==> config.mk <==
export PLATFORM = ihp-sg13g2
export DESIGN_NAME = bpu_rx_deframer
export DESIGN_NICKNAME = d
export VERILOG_FILES = /design/src/rtl/bpu_frame_pkg.sv /design/src/rtl/bpu_sat_counter.sv /design/src/rtl/bpu_rx_deframer.sv
export SDC_FILE = /design/constraint.sdc
export NUM_CORES = 1
export LEC_CHECK = 0
export ABC_AREA = 1
export BUFFER_PORTS_ARGS = -buffer_cell sg13g2_buf_2
export CAP_MARGIN = 40
export CORE_MARGIN = 22
export CORE_UTILIZATION = 40
export DETAILED_ROUTE_END_ITERATION = 10
export PLACE_DENSITY = 0.57
export SKIP_CTS_REPAIR_TIMING = 1
export SYNTH_ARGS = -nofsm -noshare
export SYNTH_HDL_FRONTEND = slang
export SYNTH_SLANG_ARGS = --single-unit
==> constraint.sdc <==
create_clock -name sys_clk -period 2.7 [get_ports sys_clk]
set_input_delay 0.135 -clock sys_clk [delete_from_list [all_inputs] [get_ports sys_clk]]
set_output_delay 0.135 -clock sys_clk [all_outputs]
set_load 0.02 [all_outputs]
==> src/rtl/bpu_frame_pkg.sv <==
// Shared definitions for the BPU frame format: sync word, header field positions
// and the receive deframer state encoding.
package bpu_frame_pkg;

    localparam logic [31:0] SYNC_WORD_DEF = 32'hEB90_146F;

    localparam int SYNC_HI = 63;
    localparam int SYNC_LO = 32;
    localparam int SEQ_HI  = 31;
    localparam int SEQ_LO  = 16;
    localparam int LEN_HI  = 15;
    localparam int LEN_LO  = 0;

    localparam int LEN_W = 16;

    typedef enum logic [1:0] {
        HUNT    = 2'd0,
        PAYLOAD = 2'd1,
        TRAILER = 2'd2
    } state_e;

endpackage

==> src/rtl/bpu_sat_counter.sv <==
// Saturating up-counter with a synchronous clear that wins over increment.
module bpu_sat_counter #(
    parameter int WIDTH = 16
) (
    input  logic             clk_i,
    input  logic             rst_ni,
    input  logic             clr_i,
    input  logic             inc_i,
    output logic [WIDTH-1:0] count_o
);

    logic [WIDTH-1:0] count_q;
    logic [WIDTH-1:0] count_d;

    always_comb begin
        count_d = count_q;
        if (clr_i) begin
            count_d = '0;
        end else if (inc_i && (count_q != '1)) begin
            count_d = count_q + 1'b1;
        end
    end

    always_ff @(posedge clk_i or negedge rst_ni) begin
        if (!rst_ni) begin
            count_q <= '0;
        end else begin
            count_q <= count_d;
        end
    end

    assign count_o = count_q;

endmodule

==> src/rtl/bpu_rx_deframer.sv <==
// Receive deframer: hunts for the sync header, strips header/trailer, forwards
// payload on AXI4-Stream with a per-frame checksum flag, and keeps error counters.
module bpu_rx_deframer
    import bpu_frame_pkg::*;
#(
    parameter int          DATA_WIDTH = 64,
    parameter logic [31:0] SYNC_WORD  = SYNC_WORD_DEF,
    parameter int          MAX_LEN    = 256
) (
    input  logic                  sys_clk,
    input  logic                  sys_rst_n,
    input  logic [DATA_WIDTH-1:0] s_axis_tdata,
    input  logic                  s_axis_tvalid,
    output logic                  s_axis_tready,
    output logic [DATA_WIDTH-1:0] m_axis_tdata,
    output logic                  m_axis_tvalid,
    input  logic                  m_axis_tready,
    output logic                  m_axis_tlast,
    output logic                  m_axis_tuser,
    input  logic                  cnt_clr,
    output logic [31:0]           frame_cnt,
    output logic [15:0]           chk_err_cnt,
    output logic [15:0]           len_err_cnt,
    output logic [15:0]           seq_err_cnt
);

    localparam logic [LEN_W-1:0] MAX_LEN_L = LEN_W'(MAX_LEN);

    state_e                  state_q;
    state_e                  state_d;
    logic                    alive_q;
    logic [LEN_W-1:0]        len_q;
    logic [LEN_W-1:0]        cnt_q;
    logic [DATA_WIDTH-1:0]   csum_q;
    logic [15:0]             last_seq_q;
    logic                    seq_seen_q;
    logic [DATA_WIDTH-1:0]   tdata_q;
    logic                    tvalid_q;
    logic                    tlast_q;
    logic                    tuser_q;
    logic                    held_q;

    logic                    accept;
    logic                    is_sync;
    logic [15:0]             hdr_seq;
    logic [LEN_W-1:0]        hdr_len;
    logic                    len_ok;
    logic                    last_word;
    logic                    hdr_take;
    logic                    pl_take;
    logic                    tr_take;
    logic                    chk_ok;
    logic                    inc_frame;
    logic                    inc_chk;
    logic                    inc_len;
    logic                    inc_seq;

    assign accept    = s_axis_tvalid && s_axis_tready;
    assign is_sync   = (s_axis_tdata[SYNC_HI:SYNC_LO] == SYNC_WORD);
    assign hdr_seq   = s_axis_tdata[SEQ_HI:SEQ_LO];
    assign hdr_len   = s_axis_tdata[LEN_HI:LEN_LO];
    assign len_ok    = (hdr_len != '0) && (hdr_len <= MAX_LEN_L);
    assign last_word = (cnt_q == (len_q - 1'b1));
    assign chk_ok    = (s_axis_tdata == csum_q);

    assign hdr_take  = accept && (state_q == HUNT) && is_sync && len_ok;
    assign pl_take   = accept && (state_q == PAYLOAD);
    assign tr_take   = accept && (state_q == TRAILER);

    assign inc_len   = accept && (state_q == HUNT) && is_sync && !len_ok;
    assign inc_seq   = hdr_take && seq_seen_q && (hdr_seq != (last_seq_q + 16'd1));
    assign inc_frame = tr_take && chk_ok;
    assign inc_chk   = tr_take && !chk_ok;

    // FSM: state register
    always_ff @(posedge sys_clk or negedge sys_rst_n) begin
        if (!sys_rst_n) begin
            state_q <= HUNT;
        end else begin
            state_q <= state_d;
        end
    end

    // FSM: next state
    always_comb begin
        state_d = state_q;
        case (state_q)
            HUNT:    if (hdr_take) state_d = PAYLOAD;
            PAYLOAD: if (pl_take && last_word) state_d = TRAILER;
            TRAILER: if (tr_take) state_d = HUNT;
            default: state_d = HUNT;
        endcase
    end

    // FSM: outputs; input is held off until the first clock after reset release
    always_comb begin
        s_axis_tready = 1'b0;
        if (alive_q) begin
            case (state_q)
                HUNT:    s_axis_tready = 1'b1;
                PAYLOAD: s_axis_tready = !held_q && (!tvalid_q || m_axis_tready);
                TRAILER: s_axis_tready = 1'b1;
                default: s_axis_tready = 1'b0;
            endcase
        end
    end

    always_ff @(posedge sys_clk or negedge sys_rst_n) begin
        if (!sys_rst_n) begin
            alive_q    <= 1'b0;
            len_q      <= '0;
            cnt_q      <= '0;
            csum_q     <= '0;
            last_seq_q <= '0;
            seq_seen_q <= 1'b0;
            tdata_q    <= '0;
            tvalid_q   <= 1'b0;
            tlast_q    <= 1'b0;
            tuser_q    <= 1'b0;
            held_q     <= 1'b0;
        end else begin
            alive_q <= 1'b1;
            if (hdr_take) begin
                len_q      <= hdr_len;
                csum_q     <= s_axis_tdata;
                cnt_q      <= '0;
                last_seq_q <= hdr_seq;
                seq_seen_q <= 1'b1;
            end
            if (pl_take) begin
                csum_q  <= csum_q ^ s_axis_tdata;
                cnt_q   <= cnt_q + 1'b1;
                tdata_q <= s_axis_tdata;
                tlast_q <= 1'b0;
                tuser_q <= 1'b0;
                // The final word waits in the slot until its trailer verdict arrives
                if (last_word) begin
                    tvalid_q <= 1'b0;
                    held_q   <= 1'b1;
                end else begin
                    tvalid_q <= 1'b1;
                end
            end else if (tr_take) begin
                tvalid_q <= 1'b1;
                tlast_q  <= 1'b1;
                tuser_q  <= !chk_ok;
                held_q   <= 1'b0;
            end else if (tvalid_q && m_axis_tready) begin
                tvalid_q <= 1'b0;
            end
        end
    end

    assign m_axis_tdata  = tdata_q;
    assign m_axis_tvalid = tvalid_q;
    assign m_axis_tlast  = tlast_q;
    assign m_axis_tuser  = tuser_q;

    bpu_sat_counter #(.WIDTH(32)) u_frame_cnt (
        .clk_i   (sys_clk),
        .rst_ni  (sys_rst_n),
        .clr_i   (cnt_clr),
        .inc_i   (inc_frame),
        .count_o (frame_cnt)
    );

    bpu_sat_counter #(.WIDTH(16)) u_chk_err_cnt (
        .clk_i   (sys_clk),
        .rst_ni  (sys_rst_n),
        .clr_i   (cnt_clr),
        .inc_i   (inc_chk),
        .count_o (chk_err_cnt)
    );

    bpu_sat_counter #(.WIDTH(16)) u_len_err_cnt (
        .clk_i   (sys_clk),
        .rst_ni  (sys_rst_n),
        .clr_i   (cnt_clr),
        .inc_i   (inc_len),
        .count_o (len_err_cnt)
    );

    bpu_sat_counter #(.WIDTH(16)) u_seq_err_cnt (
        .clk_i   (sys_clk),
        .rst_ni  (sys_rst_n),
        .clr_i   (cnt_clr),
        .inc_i   (inc_seq),
        .count_o (seq_err_cnt)
    );

endmodule

[After elaboration in Yosys (flattened, before gate mapping)]
Cells that the tools add are included.
Operators by class
  reduce and logical (&&, ||, !) cells: 36
  order comparisons: 1
  $add $sub $neg: 7
  shift operators: 0
  eq/ne operators: 14
  divide/modulo/power cells: 0
  multiplexer cells: 29
  multipliers: 0
  bitwise logic cells: 1
Operators by type and width (count)
  two-way mux 16 bit: 8
  two-way mux 64 bit: 2
  adder 16 x 1 -> 16 bit, second input constant: 5
  == test 64 bit: 1
  two-way mux 32 bit: 2
  XOR 64 bit: 1
  != test 16 bit, second input constant: 3
  adder 32 x 1 -> 32 bit, second input constant: 1
  == test 32 bit, second input constant: 1
  != test 32 bit, second input constant: 1
  logical AND 1 bit: 19
  == test 16 bit: 1
  <= comparator 16 x 9 -> 1 bit, second input constant: 1
  != test 16 bit: 1
  nonzero test 16 bit: 1
  subtractor 16 x 1 -> 16 bit, second input constant: 1
  two-way mux 1 bit: 12
  nonzero test 2 bit: 6
  two-way mux 2 bit: 3
  != test 2 bit, second input constant: 3
  case mux 2 bit (3 select lines): 1
  logical NOT 1 bit: 4
  AND reduction 3 bit: 1
  nonzero test 3 bit: 1
  8 further kinds: 8
Word-level totals
  memory bits (read-only): 0
  output and inout port bits: 148
  memory bits (writable): 0
  latch bits: 0
  word-level logic and storage cells: 104
  bits of input ports: 69
  flip-flop bits (word level): 264
  memories kept: 0

[Longest topological paths before layout]
Gate-level depths: netlist of run 1.
  word-level depth: 14
  depth in mapped cells: 31
  mapped depth without buffers: 30

[By module]
A second synthesis of run 1 with hierarchy kept.
Unflattened totals
  cells, all modules: 1680
  area total of the unflattened synthesis: 24949.0 um^2
By module, submodules not included
  bpu_rx_deframer: area an instance 16481.2 um^2, times used 1, sequential area each 9013.9 um^2, cells each 1034
  bpu_sat_counter (u_chk_err_cnt ...): area an instance 1692.8 um^2, times used 3, sequential area each 783.8 um^2, cells each 129
  bpu_sat_counter (u_frame_cnt): area an instance 3389.3 um^2, times used 1, sequential area each 1567.6 um^2, cells each 259

[Least setup slack after synthesis of run 1]
No wires, ideal clock.
  path kind: register to register
  start: register u_frame_cnt.count_q[0], in the netlist u_frame_cnt.count_o[0]
  end: register u_frame_cnt.count_q[15], in the netlist u_frame_cnt.count_o[15]
  cell stages (with the launch flop): 20
  buffers on the path: 4
  data required time: 2582 ps
  library setup time: 118 ps
  data arrival time: 2247 ps
  slack: 334 ps
  period minus slack after synthesis: 2366 ps
  cell sequence: dfrbpq_1 nand2_2 nor3_2 nand4_1 nor3_2 nand4_1 nor3_2 nand4_1 nor3_2 nand4_1 buf_4 nor3_2 nand4_1 buf_2 nand2_2 buf_8 nand2_2 buf_8 nand2_2 nand2_2
On the way
  cells in the longest elaborated chain, start to end: 3
  elaborated cells between the ends (all ways): 6
  classes of those cells: add/sub (1); eq/ne (1); mux (2); reduce/logical (2)
RTL lines
  start: declaration: RTL line bpu_sat_counter.sv:12  | logic [WIDTH-1:0] count_q;
  start signal: assignment: RTL line bpu_sat_counter.sv:28  | count_q <= count_d;
  adder 32 x 1 -> 32 bit / != test 32 bit (equally long branches): RTL line bpu_sat_counter.sv:20, bpu_sat_counter.sv:19
  two-way mux 32 bit / logical AND 1 bit (equally long branches): RTL line bpu_sat_counter.sv:19  | end else if (inc_i && (count_q != '1)) begin
  two-way mux 32 bit / nonzero test 2 bit (equally long branches)
Parallel ways exist; a longest one is shown, timed or not. The select of a mux whose other input is x is not followed.
A chain may end at the register's enable or synchronous reset.

[Final worst setup path of run 1]
  start: register u_frame_cnt.count_q[0], in the netlist u_frame_cnt.count_o[0]
  end: register u_frame_cnt.count_q[23], in the netlist u_frame_cnt.count_o[23]
The elaborated chain is that of the path after synthesis.

==> results of run 1 <==
## cells by family (layout without fill, tap and decap cells)
kind of cell | Yosys count | count (layout) | synth area share
AO/OA/AOI/OAI | 183 | 183 | 0.0712
AND/OR/NAND/NOR | 658 | 658 | 0.229
other | 1 | 1 | 0.000302
buffers and inverters | 287 | 652 | 0.0727
XOR/XNOR | 108 | 108 | 0.0652
flip-flops | 264 | 264 | 0.538
multiplexers | 32 | 32 | 0.0241
## layout make-up
class | count | area [um^2] | share of cell area
sequential | 264 | 12900 | 0.448
multi-input combinational | 981 | 9410 | 0.326
timing repair buffer | 375 | 3240 | 0.112
clock buffer | 49 | 2030 | 0.0702
inverter | 228 | 1240 | 0.0430
tie | 1 | 7.26 | 0.000251
## sequential cells by signal (all words and copies together), names as in the netlist, 2 cells and up
register and flops:
csum_q 64, m_axis_tdata 64, u_frame_cnt.count_o 32, cnt_q 16, last_seq_q 16, len_q 16
u_chk_err_cnt.count_o 16, u_len_err_cnt.count_o 16, u_seq_err_cnt.count_o 16, state_q 2
## synth_stat cells (all sizes together)
| library cell | number | area [um^2] |
|---|---|---|
| nand2 | 257 | 1950 |
| a21o | 3 | 38.1 |
| inv | 228 | 1240 |
| xnor2 | 60 | 871 |
| xor2 | 48 | 697 |
| and2 | 10 | 90.7 |
| a21oi | 41 | 372 |
| nand4 | 35 | 381 |
| a221oi | 2 | 29.0 |
| nand3 | 82 | 744 |
| nor4 | 29 | 316 |
| o21ai | 120 | 1090 |
| and3 | 1 | 12.7 |
| nand3b | 2 | 25.4 |
| a22oi | 17 | 184 |
| nor2b | 20 | 181 |
| buf | 59 | 506 |
| tiehi | 1 | 7.26 |
| dfrbpq | 264 | 12900 |
| mux2 | 32 | 581 |
| nor2 | 140 | 1020 |
| nor3 | 74 | 708 |
| nand2b | 8 | 72.6 |
## where the power goes
part | total, mW | internal [mW] | switching [mW]
Clock | 3.59 | 2.39 | 1.21
Sequential | 5.18 | 5.18 | 0.0000845
Combinational | 0.226 | 0.0711 | 0.154
## layer usage
| metal | vias up | track usage |
|---|---|---|
| Metal1 | 5888 | - |
| Metal2 | 4884 | 0.195 |
| Metal3 | 96 | 0.134 |
| Metal4 | 0 | 0.000154 |
| Metal5 | - | 0 |
## worst max-delay path by stage
stage,start,endpoint,slack [ns]
3_5_place_dp,last_seq_q[1],u_seq_err_cnt.count_o[6],0.06
5_1_grt,u_frame_cnt.count_o[0],u_frame_cnt.count_o[23],-0.02
2_1_floorplan,u_frame_cnt.count_o[0],u_frame_cnt.count_o[15],0.33
6_report,u_frame_cnt.count_o[0],u_frame_cnt.count_o[23],0.18
4_1_cts,u_frame_cnt.count_o[0],u_frame_cnt.count_o[19],0.02
3_3_place_gp,last_seq_q[0],u_seq_err_cnt.count_o[2],0.13
## worst min-delay path, cell delays in order
cell and delay [ns]:
buf_2 0.06, inv_1 0.04, o21ai_1 0.06
==> results.md, run 1 <==
- Rows: 64
- Stages on worst setup path: 17
- Slew at the pin closest to its max-slew limit: between 0.3 and 0.4 ns
- Root Buffer: buf_8
- Fin crit share: 0.932
- Layout cell share with drive strength beyond 1: 0.172
- Ys Warns: 1
- Metal3 wire length: ~24000 um
- Final Non-Filler Cells: 1898
- Syn Nets: ~1600
- Drt pass-1 iters: 4
- First-pass GRT wire length: between 70000 and 80000 um
- CP Cell Sequence: nand2_2 -> nor3_2 -> nand4_1 -> buf_4 -> nor3_2 -> nand4_1 -> nor3_2 -> nand4_1 -> nor3_2 -> nand4_1 -> nor3_2 -> nand4_1 -> nand2_2 -> buf_8 -> buf_2 -> nand3_1 -> nand2_2
- Metal2 Wirelength: approximately 28000 um
- Ports: around 220
- Flops & latches, synth: ~260
- Crit-path slowest cell: nand4_1
- Top layer in use: Metal4
- Die height: 289 um
- Sink Count: ~260
- Die area: 83600 um^2
- Final Hold Slack: around 0.035 ns
- H-tree depth: 3
- CORE AREA: between 50000 and 60000 um^2
- Hold Path Cell Cnt: 3
- DR WL/cell: approximately 28 um
- Sequential area share after synthesis: 0.538
- Die X: between 200 and 300 um
- Post-route cell area: 28900 um^2
- DRT iter0 DRCs: 447
- Fin crit period: 2.52 ns
- Vias in the first global route: approximately 11000
- Cell family with most CP delay: simple AND/OR/NAND/NOR gates
- Relative slew slack: 0.859
- Max IR drop VDD: ~0.0058 V
- Vias per inst: 5.73
- Initial antenna violation count: 0
- CP Max Fanout: 8
- Mapped Area: about 24000 um^2
- Crit Path Class: register to register
- Final hold violations: 0
- Leading cell type in the layout, fill and taps excluded: dfrbpq_1
- ANT nets after route: 0
- Clock transition at the registers of the reported paths: ~0.03 ns
- R2r setup slk: roughly 0.18 ns
- Worst EP arrival: 2.70 ns
- Slew Viols, Final: 0
- Critical Path End Type: register
- Most frequent cells in the layout: 262 x dfrbpq_1, 232 x nand2_1, 228 x inv_1, 226 x buf_2, 139 x buf_1
- Pwr Density: around 310 nW/um^2
- Worst Clk Skew: between 0.008 and 0.009 ns
- Cell count after placement: approximately 1800
- Status: finished clean
- Hold Crit Start: s_axis_tdata[45]
- Drt total wl: between 50000 and 60000 um
- Final GP Congestion: 0.546
- Worst R2R End: u_frame_cnt.count_o[23]
- CP Buf/Inv Count: 3
- Filler cell count: 3519
- Final Power: approximately 9 mW
- Layout net count: 1962
- Setup WS pre-CTS: roughly 0.057 ns
- P&R area growth vs syn: 20.0%
- GRT Total Usage: 0.0809
- Initial Util: 0.406
- Sum Neg Setup Slack: 0 ns
- LEAKAGE: ~2000 nW
- Inserted Clock Buffers: 42
- Max-fanout violation count: 0
- # setup viols final: 0
- Antenna cells: 0
- Syn Area/Cell: ~16 um^2
- Startpoint types: register
- HP Class: primary input to register
- Max frequency: approximately 400 MHz
- Global-route congestion overflow total: 0
- Reg2reg start: u_frame_cnt.count_o[0]
- Critical path's largest stage delay: 0.23 ns
- WP data required: approximately 2.9 ns
- Largest net degree at the start of global routing: 9
- Max clock buf depth: 3
- DRC: 0
- MaxCap Viol Count: 0
- Vias: around 11000
- I/O Buffers: roughly 220
- Synth Instances: roughly 1500
- Worst Slack Setup Final: approximately 0.18 ns
- Hold endpoint: m_axis_tdata[45]
- Routed wl Metal4: 617 um
- Cell Area, Placed: approximately 27000 um^2
- Well Taps: 0
- Fin util: 0.487
- Synth cell types: 29
- FF-to-FF path depth: 17
- Clock Latency Late Sink: between 0.3 and 0.4 ns
- HPWL Detailed: about 42000 um
- CTS tree: built
No activity file was read; power rests on OpenSTA's default activity.
==> inputs of run 2 (changes only) <==
CORE_ASPECT_RATIO = 1.25   (was not set)
CTS_BUF_LIST = sg13g2_buf_8 sg13g2_buf_16   (was not set)
==> results.md, run 2 (synthesis results as in run 1) <==
- P&R area growth vs syn: 19.0%
- Die X: 263 um
- Cell Area, Placed: between 20000 and 30000 um^2
- Layout net count: between 1500 and 2000
- P_int: roughly 7.6 mW
- WP data required: 2.89 ns
- DRC: 0
- Fin util: 0.481
- Critical path launch point: u_frame_cnt.count_o[1]
- DR WL/cell: around 28 um
- Critical Path End Type: register
- Worst EP arrival: around 2.6 ns
- Drt pass-1 iters: 4
- Hold endpoint: m_axis_tdata[46]
- CP Max Fanout: 7
- Hold Crit Start: s_axis_tdata[46]
- HP Class: primary input to register
- Cell family with most CP delay: simple AND/OR/NAND/NOR gates
- Sum Neg Setup Slack: 0 ns
- Layout cell share with drive strength beyond 1: 0.169
- Most frequent CP cell: nand4_1
- Clock Latency Late Sink: 0.31 ns
- Vias: 10900
- Most frequent cells in the layout: 264 x dfrbpq_1, 234 x nand2_1, 228 x inv_1, 228 x buf_2, 133 x nor2_1
- HPWL Detailed: between 40000 and 50000 um
- Inserted Clock Buffers: 42
- Leading cell type in the layout, fill and taps excluded: dfrbpq_1
- Fin crit share: 0.904
- Final Non-Filler Cells: approximately 1900
- MaxCap Viol Count: 0
- Relative slew slack: 0.846
- Crit Path Class: register to register
- Clock transition at the registers of the reported paths: around 0.03 ns
- Slew Viols, Final: 0
- CP Cell Sequence: nand2_2 -> nor3_2 -> nand4_1 -> nor3_2 -> nand4_1 -> nor3_2 -> nand4_1 -> nor3_2 -> nand4_1 -> nor3_2 -> nand4_1 -> buf_2 -> buf_1 -> buf_1 -> nand4_1 -> nand2_1
- Antenna cells: 0
- CP Buf/Inv Count: 3
- Sequential cell fraction of total power: 0.576
- Max-fanout violation count: 0
- GRT Total Usage: 0.0801
- Pwr Density: ~310 nW/um^2
- Fin crit period: about 2.4 ns
- Startpoint types: register
- First-pass GRT wire length: between 70000 and 80000 um
- Well Taps: 0
- Critical path's largest stage delay: ~0.20 ns
- Max frequency: between 400 and 500 MHz
- Final GP Congestion: about 0.53
- Initial Util: 0.404
- DRT iter0 DRCs: 420
- Reg2reg start: u_frame_cnt.count_o[1]
- ANT nets after route: 0
- I/O Buffers: between 200 and 250
- Global-route congestion overflow total: 0
- Largest net degree at the start of global routing: 9
- Die area: roughly 84000 um^2
- Cell count after placement: approximately 1800
- R2r setup slk: 0.26 ns
- Initial antenna violation count: 0
- Root Buffer: buf_8
- Final Hold Slack: approximately 0.035 ns
- Slew at the pin closest to its max-slew limit: a little under 0.4 ns
- Crit-path slowest cell: nor3_2
- Vias per inst: 5.81
- Max IR drop VDD: roughly 0.011 V
- Worst Clk Skew: 0.00763 ns
- Sw Pwr: 1.35 mW
- Worst R2R End: u_frame_cnt.count_o[1]
- Final Power: between 8 and 9 mW
- Worst Slack Setup Final: 0.260 ns
- H-tree depth: 3
- Rows: slightly above 70
- CTS tree: built
- Comb power frac: 0.024
- Hold Path Cell Cnt: 3
- Ports: approximately 220
- Switching Share: 0.151
- Max clock buf depth: 3
- LEAKAGE: about 2100 nW
- Final hold violations: 0
- Sink Count: between 200 and 300
- Vias in the first global route: 11300
- Post-route cell area: ~29000 um^2
- Drt total wl: between 50000 and 60000 um
- Status: finished clean
- Clock Power Share: 0.400
- Setup WS pre-CTS: -0.0391 ns
- # setup viols final: 0
- Die height: between 300 and 400 um
- FF-to-FF path depth: 16
- CORE AREA: slightly below 60000 um^2
## run 2: cell count changes in the layout (fill, tap and decap cells not counted), sizes merged
| cell | delta |
|---|---|
| buf | -16 |
| dlygate4sd3 | -2 |
## run 2: worst max path at each step
stage	endpoint	slack (ns)	cells after the start
floorplan	u_frame_cnt.count_o[15]	0.33	19
global placement	u_seq_err_cnt.count_o[14]	0.09	19
detailed placement	u_seq_err_cnt.count_o[14]	-0.04	19
CTS	u_seq_err_cnt.count_o[14]	-0.04	19
global route	cnt_q[15]	-0.03	28
finish	u_frame_cnt.count_o[1]	0.26	16
## run 2: area by class of cell
class / instances / area, um^2
tie: 1 / 7.26
inverter: 228 / 1240
fill: 3530 / 30900
multi-input combinational: 981 / 9400
sequential: 264 / 12900
timing repair buffer: 357 / 3020
clock buffer: 49 / 2030
## run 2: metal layers
metal | wire length, um | vias to the layer above | GRT usage
Metal5 | 0 | - | 0
Metal4 | 671 | 0 | 0
Metal3 | 22600 | 135 | 0.126
Metal2 | 28500 | 4930 | 0.202
Metal1 | - | 5866 | -
## run 2: worst reg2reg max path: stages (launching register included)
cell,delay [ns]
dfrbpq_1,0.19
nand2_2,0.09
nor3_2,0.11
nand4_1,0.17
nor3_2,0.20
nand4_1,0.20
nor3_2,0.15
nand4_1,0.18
nor3_2,0.11
nand4_1,0.16
nor3_2,0.11
nand4_1,0.15
buf_2,0.15
buf_1,0.15
buf_1,0.12
nand4_1,0.05
nand2_1,0.05
## run 2: power by group through the flow
stage / Clock [mW] / Sequential, mW / Combinational, mW
finish: 3.59 / 5.18 / 0.219
global placement: 0 / 5.22 / 0.220
detailed placement: 0 / 5.22 / 0.221
global route: 3.78 / 5.17 / 0.243
floorplan: 0 / 5.22 / 0.0686
CTS: 3.63 / 5.18 / 0.222
==> inputs of run 3 (changes only) <==
CORE_UTILIZATION = 50   (was 40)
PLACE_DENSITY = 0.7   (was 0.57)
==> results.md, run 3 (synthesis results as in run 1) <==
- Status: finished clean
- DR WL/cell: 26.9 um
- Post-route cell area: between 20000 and 30000 um^2
- P&R area growth vs syn: 20.2%
- Max frequency: 374 MHz
- Max IR drop VDD: about 0.008 V
- Clock transition at the registers of the reported paths: roughly 0.030 ns
- Startpoint types: register
- Die height: 289 um
- Final Non-Filler Cells: between 1500 and 2000
- Cell count after placement: about 1800
- Root Buffer: buf_8
- First-pass GRT wire length: 77100 um
- HP Class: primary input to register
- Sink Count: 264
- HPWL Detailed: between 40000 and 50000 um
- DRC: 0
- Crit Path Class: register to register
- Leading cell type in the layout, fill and taps excluded: dfrbpq_1
- Fin crit period: 2.67 ns
- Max clock buf depth: 3
- Die area: a little under 70000 um^2
- Rows: 64
- # setup viols final: 0
- Drt total wl: between 50000 and 60000 um
- Layout cell share with drive strength beyond 1: 0.174
- Drt pass-1 iters: 5
- ANT nets after route: 0
- Register area: 12900 um^2
- Relative slew slack: 0.852
- Global-route congestion overflow total: 0
- Largest net degree at the start of global routing: 9
- Final Power: roughly 9.0 mW
- Setup WS pre-CTS: -0.0664 ns
- Area of the multi-input gates: ~9400 um^2
- Well Taps: 0
- Pwr Density: ~310 nW/um^2
- Metal2 Wirelength: 28000 um
- Initial antenna violation count: 0
- Layout net count: approximately 2000
- Worst Clk Skew: 0.0119 ns
- Final GP Congestion: 0.561
- H-tree depth: 3
- Initial Util: 0.508
- Vias in the first global route: ~11000
- Critical Path End Type: register
- CORE AREA: approximately 47000 um^2
- Cell Area, Placed: ~26000 um^2
- I/O Buffers: 216
- CTS tree: built
- Antenna cells: 0
- Final hold violations: 0
- Max-fanout violation count: 0
- Vias: 11200
- DRT iter0 DRCs: about 700
- Slew at the pin closest to its max-slew limit: about 0.37 ns
- Slew Viols, Final: 0
- Die X: ~240 um
- Fin crit share: 0.991
- Metal3 wire length: approximately 21000 um
- GRT Total Usage: 0.0936
- CP Max Fanout: 7
- MaxCap Viol Count: 0
- LEAKAGE: 1330 nW
- Most frequent cells in the layout: 260 x dfrbpq_1, 228 x inv_1, 227 x nand2_1, 226 x buf_2, 148 x buf_1
- Inserted Clock Buffers: 42
- Unrepaired setup endpoints after global routing: yes
- Worst Slack Setup Final: 0.0250 ns
- Worst EP arrival: roughly 2.9 ns
- Vias per inst: 5.89
- Filler cell count: 2460
- Clock Latency Late Sink: roughly 0.30 ns
- Routed wl Metal4: about 2000 um
- WP data required: roughly 2.9 ns
- Ports: 217
## run 3: area by class of cell
cell class                      count  area share
Clock buffer                       49      0.0701
Inverter                          228      0.0429
Multi-Input combinational cell    981       0.327
Sequential cell                   264       0.448
Tie cell                            1    0.000251
Timing Repair Buffer              381       0.112
## run 3: final timing paths
check                           slack [ns]                 endpoint  depth (start not counted)                   start
worst max-delay path                  0.03  u_frame_cnt.count_o[28]                         16  u_frame_cnt.count_o[2]
worst min-delay path                  0.04         m_axis_tdata[35]                          3        s_axis_tdata[35]
worst max register to register        0.03  u_frame_cnt.count_o[28]                         16  u_frame_cnt.count_o[2]
worst min register to register        0.28                len_q[15]                          1               len_q[15]
max in group asynchronous             1.67         m_axis_tdata[37]                          5               sys_rst_n
min in group asynchronous             0.15                 cnt_q[5]                          1               sys_rst_n
## run 3: critical path, cell delays in order (launching register included)
cell,delay [ns]
dfrbpq_2,0.20
inv_1,0.06
nor3_2,0.12
nand4_1,0.19
nor3_2,0.18
nand4_1,0.23
nor3_2,0.18
nand4_1,0.19
nor3_2,0.19
nand4_1,0.21
nor3_2,0.15
nand4_1,0.18
nand2_2,0.12
nand2_2,0.13
buf_4,0.12
nand2_1,0.04
nand2_1,0.05
## run 3: through the flow
stage	hold slack [ns]	util	setup TNS (ns)
floorplan	0.232	-	0
global placement	0.275	0.558	0
detailed placement	0.277	0.558	-0.0941
CTS	0.00108	0.601	-0.370
global route	0.0101	0.610	-4.05
finish	0.0409	0.610	0
## run 3: metal layers
| layer | up-vias | GRT usage | share of wire |
|---|---|---|---|
| Metal5 | - | 0 | 0 |
| Metal4 | 0 | 0.00181 | 0.038 |
| Metal1 | 5902 | - | - |
| Metal2 | 5068 | 0.244 | 0.55 |
| Metal3 | 250 | 0.140 | 0.42 |
## run 3: where the power goes
part | internal (mW) | switching, mW
Clock | 2.39 | 1.17
Combinational | 0.0709 | 0.152
Sequential | 5.18 | 0.000125
